[src/rtl/mbc5_mapper_gen2_if.sv]
// Cartridge-edge bus bundle for mbc5_mapper_gen2: raw bus inputs plus the
// ROM/FRAM upper-address, FRAM /CE and detected-mode outputs.
interface mbc5_mapper_gen2_if #(
  parameter int ROM_BANK_W = 9,
  parameter int RAM_BANK_W = 2
);
  logic [3:0]            inputAddress;
  logic [7:0]            inputData;
  logic                  inputCE;
  logic                  inputWR;
  logic                  inputRD;
  logic [ROM_BANK_W-1:0] romBank;
  logic [RAM_BANK_W-1:0] ramBank;
  logic                  ramCE;
  logic [1:0]            mode;

  modport master (
    output inputAddress, inputData, inputCE, inputWR, inputRD,
    input  romBank, ramBank, ramCE, mode
  );

  modport slave (
    input  inputAddress, inputData, inputCE, inputWR, inputRD,
    output romBank, ramBank, ramCE, mode
  );
endinterface

[src/rtl/mbc5_mapper_gen2.sv]
// mbc5_mapper_gen2: clock-synchronous Game Boy cartridge mapper with MBC1/MBC5
// auto-detection. Optional macro FRAM_PRECHARGE_EN adds a PRECHARGE_CYCLES-long
// /CE high gap at the start of every new FRAM access.
module mbc5_mapper_gen2 #(
  parameter int ROM_BANK_W       = 9,
  parameter int RAM_BANK_W       = 2,
  parameter int PRECHARGE_CYCLES = 2
) (
  input  logic             clock,
  input  logic             reset,
  mbc5_mapper_gen2_if.slave bus
);
  typedef enum logic [1:0] {DETECT = 2'd0, MBC1 = 2'd1, MBC5 = 2'd2} mode_e;

  localparam int EW = (ROM_BANK_W > 9) ? ROM_BANK_W : 9;

  if (RAM_BANK_W < 1 || RAM_BANK_W > 4 || PRECHARGE_CYCLES < 1 || PRECHARGE_CYCLES > 15) begin : g_bad_param
    $error("mbc5_mapper_gen2: parameter out of range");
  end

  logic ce_s1_q, ce_s2_q, wr_s1_q, wr_s2_q, rd_s1_q, rd_s2_q, wr_prev_q;
  logic [3:0] a_s1_q, a_s2_q, wa_q;
  logic [7:0] wd_q;
  logic commit;

  logic [7:0]            bankLo_q, bankLo_d;
  logic                  bankHi_q, bankHi_d;
  logic [RAM_BANK_W-1:0] ramSel_q, ramSel_d;
  logic                  ramEn_q, ramEn_d, mbc1Mode_q, mbc1Mode_d;
  logic                  zero_q, zero_d, mode6_q, mode6_d, mbc5_hit;
  mode_e                 state_q, state_d;

  logic [ROM_BANK_W-1:0] romBank_q;
  logic [RAM_BANK_W-1:0] ramBank_q;
  logic                  ramCE_q, ram_access, rom_read;
  logic [EW-1:0]         eff;
  logic [1:0]            sel2;
  logic [7:0]            lo_fix;
  logic [4:0]            lo5;

  // Two-flop synchronisers for the bus strobes and address; write capture while WR is low
  always_ff @(posedge clock or negedge reset) begin
    if (!reset) begin
      {ce_s1_q, ce_s2_q, wr_s1_q, wr_s2_q, rd_s1_q, rd_s2_q, wr_prev_q} <= '1;
      a_s1_q <= '0;
      a_s2_q <= '0;
      wa_q   <= '0;
      wd_q   <= '0;
    end else begin
      ce_s1_q   <= bus.inputCE;
      ce_s2_q   <= ce_s1_q;
      wr_s1_q   <= bus.inputWR;
      wr_s2_q   <= wr_s1_q;
      rd_s1_q   <= bus.inputRD;
      rd_s2_q   <= rd_s1_q;
      a_s1_q    <= bus.inputAddress;
      a_s2_q    <= a_s1_q;
      wr_prev_q <= wr_s2_q;
      if (!wr_s2_q) begin
        wa_q <= bus.inputAddress;
        wd_q <= bus.inputData;
      end
    end
  end

  assign commit = wr_s2_q & ~wr_prev_q;

  // Register write decode on the synchronised WR rising edge
  always_comb begin
    bankLo_d   = bankLo_q;
    bankHi_d   = bankHi_q;
    ramSel_d   = ramSel_q;
    ramEn_d    = ramEn_q;
    mbc1Mode_d = mbc1Mode_q;
    zero_d     = zero_q;
    mode6_d    = mode6_q;
    mbc5_hit   = 1'b0;
    if (commit) begin
      case (wa_q)
        4'h0, 4'h1: ramEn_d = (wd_q[3:0] == 4'hA);
        4'h2: begin
          bankLo_d = wd_q;
          if (wd_q == 8'd0)  zero_d   = 1'b1;
          if (wd_q >= 8'd32) mbc5_hit = 1'b1;
        end
        4'h3: begin
          bankHi_d = wd_q[0];
          mbc5_hit = 1'b1;
        end
        4'h4, 4'h5: begin
          ramSel_d = wd_q[RAM_BANK_W-1:0];
          if (wd_q >= 8'd4) mbc5_hit = 1'b1;
        end
        4'h6, 4'h7: begin
          mbc1Mode_d = wd_q[0];
          mode6_d    = 1'b1;
        end
        default: ;
      endcase
    end
  end

  // Mode detection: MBC5 evidence wins over MBC1 evidence in the same commit; both terminal
  always_comb begin
    state_d = state_q;
    if (state_q == DETECT) begin
      if (mbc5_hit)               state_d = MBC5;
      else if (zero_d && mode6_d) state_d = MBC1;
    end
  end

  // Mapper registers and mode state
  always_ff @(posedge clock or negedge reset) begin
    if (!reset) begin
      bankLo_q   <= 8'd1;
      bankHi_q   <= 1'b0;
      ramSel_q   <= '0;
      ramEn_q    <= 1'b0;
      mbc1Mode_q <= 1'b0;
      zero_q     <= 1'b0;
      mode6_q    <= 1'b0;
      state_q    <= DETECT;
    end else begin
      bankLo_q   <= bankLo_d;
      bankHi_q   <= bankHi_d;
      ramSel_q   <= ramSel_d;
      ramEn_q    <= ramEn_d;
      mbc1Mode_q <= mbc1Mode_d;
      zero_q     <= zero_d;
      mode6_q    <= mode6_d;
      state_q    <= state_d;
    end
  end

  assign sel2   = 2'(ramSel_q);
  assign lo_fix = (bankLo_q == 8'd0) ? 8'd1 : bankLo_q;
  assign lo5    = (bankLo_q[4:0] == 5'd0) ? 5'd1 : bankLo_q[4:0];

  // ROM bank seen by the current (synchronised) read address
  always_comb begin
    eff = '0;
    case (state_q)
      MBC1: begin
        if (a_s2_q[2]) eff = EW'({sel2, lo5});
        else if (mbc1Mode_q) eff = EW'({sel2, 5'd0});
      end
      MBC5:    if (a_s2_q[2]) eff = EW'({bankHi_q, bankLo_q});
      default: if (a_s2_q[2]) eff = EW'({bankHi_q, lo_fix});
    endcase
  end

  assign rom_read   = !rd_s2_q && !a_s2_q[3];
  assign ram_access = (a_s2_q[3:1] == 3'b101) && ramEn_q && !ce_s2_q && (!rd_s2_q || !wr_s2_q);

`ifdef FRAM_PRECHARGE_EN
  logic [3:0] pre_cnt_q;
`endif

  // Output registers: ROM bank held while idle, RAM bank, FRAM /CE
  always_ff @(posedge clock or negedge reset) begin
    if (!reset) begin
      romBank_q <= '0;
      ramBank_q <= '0;
      ramCE_q   <= 1'b1;
`ifdef FRAM_PRECHARGE_EN
      pre_cnt_q <= '0;
`endif
    end else begin
      if (rom_read) romBank_q <= eff[ROM_BANK_W-1:0];
      ramBank_q <= (state_q == MBC1 && !mbc1Mode_q) ? '0 : ramSel_q;
`ifdef FRAM_PRECHARGE_EN
      // Counter only runs from zero on a fresh access, so back-to-back accesses don't re-precharge
      if (!ram_access) begin
        pre_cnt_q <= '0;
        ramCE_q   <= 1'b1;
      end else if (pre_cnt_q < 4'(PRECHARGE_CYCLES)) begin
        pre_cnt_q <= pre_cnt_q + 4'd1;
        ramCE_q   <= 1'b1;
      end else begin
        ramCE_q   <= 1'b0;
      end
`else
      ramCE_q <= !ram_access;
`endif
    end
  end

  assign bus.romBank = romBank_q;
  assign bus.ramBank = ramBank_q;
  assign bus.ramCE   = ramCE_q;
  assign bus.mode    = state_q;
endmodule

[src/flat_wrapper.sv]
// flat-port wrapper written by rule: the top's interface ports become plain ports
module mbc5_mapper_gen2_flat 
#(
  parameter int ROM_BANK_W       = 9,
  parameter int RAM_BANK_W       = 2,
  parameter int PRECHARGE_CYCLES = 2
)
  (clock, reset, bus_inputAddress, bus_inputData, bus_inputCE, bus_inputWR, bus_inputRD, bus_romBank, bus_ramBank, bus_ramCE, bus_mode);
  mbc5_mapper_gen2_if #(.ROM_BANK_W(ROM_BANK_W), .RAM_BANK_W(RAM_BANK_W)) bus_i ();
  input  logic clock;
  input  logic reset;
  input wire logic [$bits(bus_i.inputAddress)-1:0] bus_inputAddress;
  input wire logic [$bits(bus_i.inputData)-1:0] bus_inputData;
  input wire logic [$bits(bus_i.inputCE)-1:0] bus_inputCE;
  input wire logic [$bits(bus_i.inputWR)-1:0] bus_inputWR;
  input wire logic [$bits(bus_i.inputRD)-1:0] bus_inputRD;
  output wire logic [$bits(bus_i.romBank)-1:0] bus_romBank;
  output wire logic [$bits(bus_i.ramBank)-1:0] bus_ramBank;
  output wire logic [$bits(bus_i.ramCE)-1:0] bus_ramCE;
  output wire logic [$bits(bus_i.mode)-1:0] bus_mode;
  assign bus_i.inputAddress = bus_inputAddress;
  assign bus_i.inputData = bus_inputData;
  assign bus_i.inputCE = bus_inputCE;
  assign bus_i.inputWR = bus_inputWR;
  assign bus_i.inputRD = bus_inputRD;
  assign bus_romBank = bus_i.romBank;
  assign bus_ramBank = bus_i.ramBank;
  assign bus_ramCE = bus_i.ramCE;
  assign bus_mode = bus_i.mode;
  mbc5_mapper_gen2 #(.ROM_BANK_W(ROM_BANK_W), .RAM_BANK_W(RAM_BANK_W), .PRECHARGE_CYCLES(PRECHARGE_CYCLES)) u_core (.clock(clock), .reset(reset), .bus(bus_i));
endmodule
[config.mk]
export PLATFORM = asap7
export DESIGN_NAME = mbc5_mapper_gen2_flat
export DESIGN_NICKNAME = d
export VERILOG_FILES = /design/src/rtl/mbc5_mapper_gen2_if.sv /design/src/rtl/mbc5_mapper_gen2.sv /design/src/flat_wrapper.sv
export SDC_FILE = /design/constraint.sdc
export NUM_CORES = 1
export LEC_CHECK = 0
export ABC_AREA = 1
export ABC_CLOCK_PERIOD_IN_PS = 210
export BUFFER_PORTS_ARGS = -buffer_cell BUFx4_ASAP7_75t_R
export CAP_MARGIN = 10
export CORE_MARGIN = 2
export CORE_UTILIZATION = 52
export CORNER = TC
export DETAILED_ROUTE_END_ITERATION = 6
export PLACE_DENSITY = 0.85
export SYNTH_ARGS = -nofsm -noshare
export SYNTH_HDL_FRONTEND = slang
export SYNTH_SLANG_ARGS = --single-unit
[constraint.sdc]
# times in ps, capacitances in fF
create_clock -name clock -period 210 [get_ports clock]
set_input_delay 42 -clock clock [delete_from_list [all_inputs] [get_ports clock]]
set_output_delay 42 -clock clock [all_outputs]
set_load 2 [all_outputs]
# Word-level counts from Yosys, hierarchy flattened
# Index checks and enable logic that the tools add are counted.
# word_totals
reg_bits	56
output_inout_bits	14
elab_cells	84
inputBits	17
# classes
muxes	19
order_cmp	2
reduce_logical	28
n_eq_ne	11
bitwise	2
# ops
operator	count
9-bit 2-to-1 mux	3
9-bit one-hot mux with 2 select lines	1
4-bit by 3-bit equality test with 1-bit output (second input constant)	4
8-bit zero test	2
2-bit AND reduction	6
4-bit by 2-bit equality test with 1-bit output (second input constant)	2
8-bit by 3-bit greater-or-equal comparator with 1-bit output (second input constant)	1
8-bit by 6-bit greater-or-equal comparator with 1-bit output (second input constant)	1
1-bit 2-to-1 mux	8
8-bit 2-to-1 mux	1
7-bit 2-to-1 mux	1
1-bit logical AND	6
1-bit zero test	6
2-bit 2-to-1 mux	3
2-bit OR reduction	3
5-bit zero test	1
5-bit 2-to-1 mux	1
4-bit by 1-bit equality test with 1-bit output (second input constant)	1
4-bit equality test (second input constant)	1
4-bit zero test	1
3-bit equality test (second input constant)	1
1-bit one-hot mux with 3 select lines	1
2-bit by 1-bit equality test with 1-bit output (second input constant)	1
2-bit equality test (second input constant)	1
5 further kinds	5

# Logic depth before layout (Yosys ltp)
# logic_depth
ltp_word	7
ltp_mapped	8
mapped_depth_nobuf	7

# Worst setup path before layout
# OpenSTA, ideal clock, no wires.
# synth_timing
path_type	reg2reg
startpoint	register u_core.wr_s2_q
endpoint	register u_core.bankLo_q[6]
required_ps	181.4
path_slack_ps	-19.0
stages_incl_launch_ff	9
n_path_buf	2
setup_ps	28.6
arrival_ps	200.4
synth_period_minus_slack_ps	229.0
cell_sequence	DFFASRHQNx1 BUFx12f INVx8 NAND2x2 NOR2x2 AND3x4 BUFx12f NAND2x2 OAI21x1
# synth_via
elab_chain_len	2
# synth_rtl
item	line	rtl
start, declared	mbc5_mapper_gen2.sv:21	logic ce_s1_q, ce_s2_q, wr_s1_q, wr_s2_q, rd_s1_q, rd_s2_q, wr_prev_q;
start signal, assigned	mbc5_mapper_gen2.sv:53	wr_s2_q <= wr_s1_q;
1-bit bitwise AND	mbc5_mapper_gen2.sv:66	assign commit = wr_s2_q & ~wr_prev_q;
2-bit AND reduction (no source line)	-	
end signal, assigned	mbc5_mapper_gen2.sv:124	bankLo_q <= bankLo_d;
end, declared	mbc5_mapper_gen2.sv:26	logic [7:0] bankLo_q, bankLo_d;
# No other way between the ends.
# A chain may end at the register's enable or synchronous reset.

# Worst setup path after layout
# layout_timing
startpoint	register u_core.wr_s2_q
endpoint	register u_core.state_q[0], in the netlist u_core.bus.mode[0]
# layout_via
elab_chain_len	5
word_cells_on_any_way	8
cone_classes	mux: 4; bitwise: 1; reduce/logical: 3
# layout_rtl
item	line	rtl
1-bit bitwise AND	mbc5_mapper_gen2.sv:66	
1-bit 2-to-1 mux	mbc5_mapper_gen2.sv:78	if (commit) begin
via u_core.zero_d	mbc5_mapper_gen2.sv:30	logic zero_q, zero_d, mode6_q, mode6_d, mbc5_hit;
1-bit logical AND	mbc5_mapper_gen2.sv:108	else if (zero_d && mode6_d) state_d = MBC1;
2-bit nonzero test (no source line)	-	
2-bit AND reduction (no source line)	-	
end signal, assigned	mbc5_mapper_gen2.sv:131	state_q <= state_d;
end, declared	mbc5_mapper_gen2.sv:31	mode_e state_q, state_d;
# The timed path passes the listed nets, and every way through them passes these cells.

==> out/results.ini <==
[status]
status = finished with violations
violations = setup timing

[global_routing]
grtUsagem4 = 0.0166
use_m2 = 0.101
gr-total-overflow = 0
grt_pass1_vias = 2157
grt_max_degree = 45
grt_usage = 0.0504
top_usage_layer = M3
grt_pass1_wl_um = 982
use_m3 = 0.107

[job]
maxCapViolCount = 0

[critical_path]
cp.arrival_ps = 270
timing.critical_path.required_ps = 252
rr_worst_depth = 9
end_kind = flip-flop
cp-startpoint = u_core.wr_s2_q$_DFF_PN1_
rr_startpoint = u_core.wr_s2_q$_DFF_PN1_
worstSetupPathType = flip-flop to flip-flop
crit_fanout = 5
worstReg2RegEnd = u_core.bus.mode[0]$_DFFE_PN0P_
worst-r2r-setup-slack_ps = -17
start_kind = flip-flop
cp-endpoint = u_core.bus.mode[0]$_DFFE_PN0P_

[logic_synthesis]
synth_seq_cells = 54
synth.area.top_cells = DFFASRHQNx1 (60%), NOR2x1 (6.2%), OAI21x1 (4.8%)
avgSynthCellArea_um2 = 0.163
synth_top_area_frac = 0.601
async_flop_share = 1.00
yosysTopAreaCell = DFFASRHQNx1
synth_ff_type = DFFASRHQNx1
ys_types = 22
synthesis.instances = 209
synth_sequential_area_ratio = 0.601
syn-cell-area_um2 = 34.1
yosys_warnings = 1

[finish]
drive_above_1_share = 0.367
layout.nets = 376
fill_cells = 305
fin_area_um2 = 48.0
multiInputGateArea_um2 = 11.9
n_antenna_cell = 0
area_growth_pct = 41.0
seq_area_um2 = 20.5

[pwr]
peakVddDrop_v = 0.00420
power_density_nw_per_um2 = 14900
p_leak_nw = 36.2
power_mw = 0.716

[floorplanning]
die_h_um = 12.1
core_area_um2 = 62.6
pin_count = 31
die_w_um = 12.1
row_count = 29
die_area_um2 = 146
start_util = 0.544

[drt]
firstDrtPassIters = 4
drt.antenna.violating_nets = 0
post_drt_wl_per_cell_um = 1.47
drt_iter0_drc = 98
wirelength_um = 616
vias_per_cell = 5.54
drc_errors = 0
vias = 2317

[sta]
grt_setup_unrepaired = yes
setup_viol = 15
min_period_over_period = 1.08
max_freq_mhz = 4400
hold_viol = 0
slew_headroom = 0.626
clock-skew-final_ps = 6.79
worstMarginPinSlew_ps = 120
holdWs_ps = 5.94
period_needed_ps = 227
setup_slack_ps = -17.4
drv_slew = 0

[placement]
place_congestion = 0.546
dp_hpwl_um = 428
io_buffers = 30
dpl_cell_area_um2 = 42.0

[cts]
cts_sinks = 54
cts_buffer_depth = 2
cts_buffers = 5
cts-root-buf = BUFx2
htreeDepth = 2
cts_tree = built
path_clk_slew_ps = 47
clk_latency_ps = 60

[min_path]
hold_class = primary input to async pin

==> cells in the mapped netlist, types with 3 or more instances <==
library cell	number
AND2x2	6
OAI22x1	4
NAND2x1	18
AO21x1	18
NOR2x1	24
OR3x1	3
NAND2x2	4
DFFASRHQNx1	54
OR4x1	4
BUFx2	3
OA21x2	3
OAI21x1	14
AND3x1	4
AOI21x1	3
INVx1	37
==> metal layers <==
layer	wire length (um)	vias to the layer above
M5	23	0
M3	330	105
M2	214	1293
M7	0	-
M4	47	17
M1	-	902
M6	0	0
==> what timing repair did <==
action	CTS	global route
endpoints found under the hold margin	47	2
setup buffers	20	6
endpoints found under the setup margin	23	30
hold buffers	20	2
gates cloned	1	0
gates resized for setup	18	15
pin swaps	9	10
==> registers in the layout, indices dropped and copies added, names as in the netlist, 2 cells and up <==
register            flops
u_core.bus.romBank      9
u_core.bankLo_q         8
u_core.wd_q             8
u_core.wa_q             4
u_core.a_s1_q           3
u_core.a_s2_q           3
u_core.bus.mode         2
u_core.bus.ramBank      2
u_core.ramSel_q         2
==> stage by stage <==
step | instances | worst slack, ps | setup TNS [ps] | util
after floorplan | 262 | -17.9 | -106 | -
after global placement | 362 | -13.0 | -67.5 | 0.671
after detailed placement | 362 | -17.7 | -87.0 | 0.671
after CTS | 410 | -16.7 | -135 | 0.748
after global routing | 418 | -21.4 | -290 | 0.767
final | 418 | -17.4 | -173 | 0.767
==> worst max-delay path: stages, from the launching register on <==
cell,delay (ps)
DFFASRHQNx1,73
BUFx6f,27
INVx8,8
NAND2x2,9
NOR2x2,18
BUFx3,22
NAND2x1,9
OAI21x1,16
NAND2x1,14
OAI21x1,13
==> area by class of cell <==
cell class                      count  area share
Clock buffer                        6      0.0118
Inverter                           38      0.0376
Tie cell                           54      0.0492
Multi-Input combinational cell    112       0.247
Timing Repair Buffer               94       0.189
Sequential cell                    54       0.426
Tap cell                           58      0.0352
Clock inverter                      2     0.00395
==> power by group <==
part,leakage (nW),switching (mW),internal (mW)
logic,26.2,0.107,0.123
clock network,0.878,0.0965,0.0500
registers,9.10,0.0394,0.300
==> cells in the final DEF (no fill, tap or decap) <==
master	instances
INVx1	34
NOR2x2	6
BUFx10	1
OA21x2	3
DFFASRHQNx1	54
OR3x1	3
BUFx3	34
INVx3	1
BUFx4f	11
NAND2x2	8
INVx8	1
NOR2x1	19
BUFx2	27
INVx2	3
BUFx4	17
NAND2x1	14
OAI21x1	14
AO21x1	18
AND3x1	3
AND3x4	3
TIEHIx1	54
INVx6	1
AOI21x1	3
OAI22x1	4
AO32x1	2
BUFx6f	10
AND2x2	6
OR4x1	4
AND4x1	2
==> logic make-up (layout without fill, tap and decap cells) <==
kind of cell | Yosys count | after routing | synth area share
flops | 54 | 54 | 0.601
buf+inv | 43 | 140 | 0.0736
compound gates | 44 | 44 | 0.137
other cells | 1 | 54 | 0.00128
simple gates | 67 | 68 | 0.187
==> worst min path at each step <==
stage	startpoint	endpoint	slack (ps)	cells past startpoint
2_1_floorplan	reset	u_core.bankLo_q[0]$_DFFE_PN1P_	15	0
3_3_place_gp	u_core.rd_s1_q$_DFF_PN1_	u_core.rd_s2_q$_DFF_PN1_	47	1
3_5_place_dp	u_core.ce_s1_q$_DFF_PN1_	u_core.ce_s2_q$_DFF_PN1_	47	1
4_1_cts	bus_inputData[4]	u_core.wd_q[4]$_DFFE_PN0N_	0.05	2
5_1_grt	reset	u_core.a_s1_q[3]$_DFF_PN0_	8	2
6_report	reset	u_core.a_s1_q[3]$_DFF_PN0_	6	2
No activity file was read; power rests on OpenSTA's default activity.
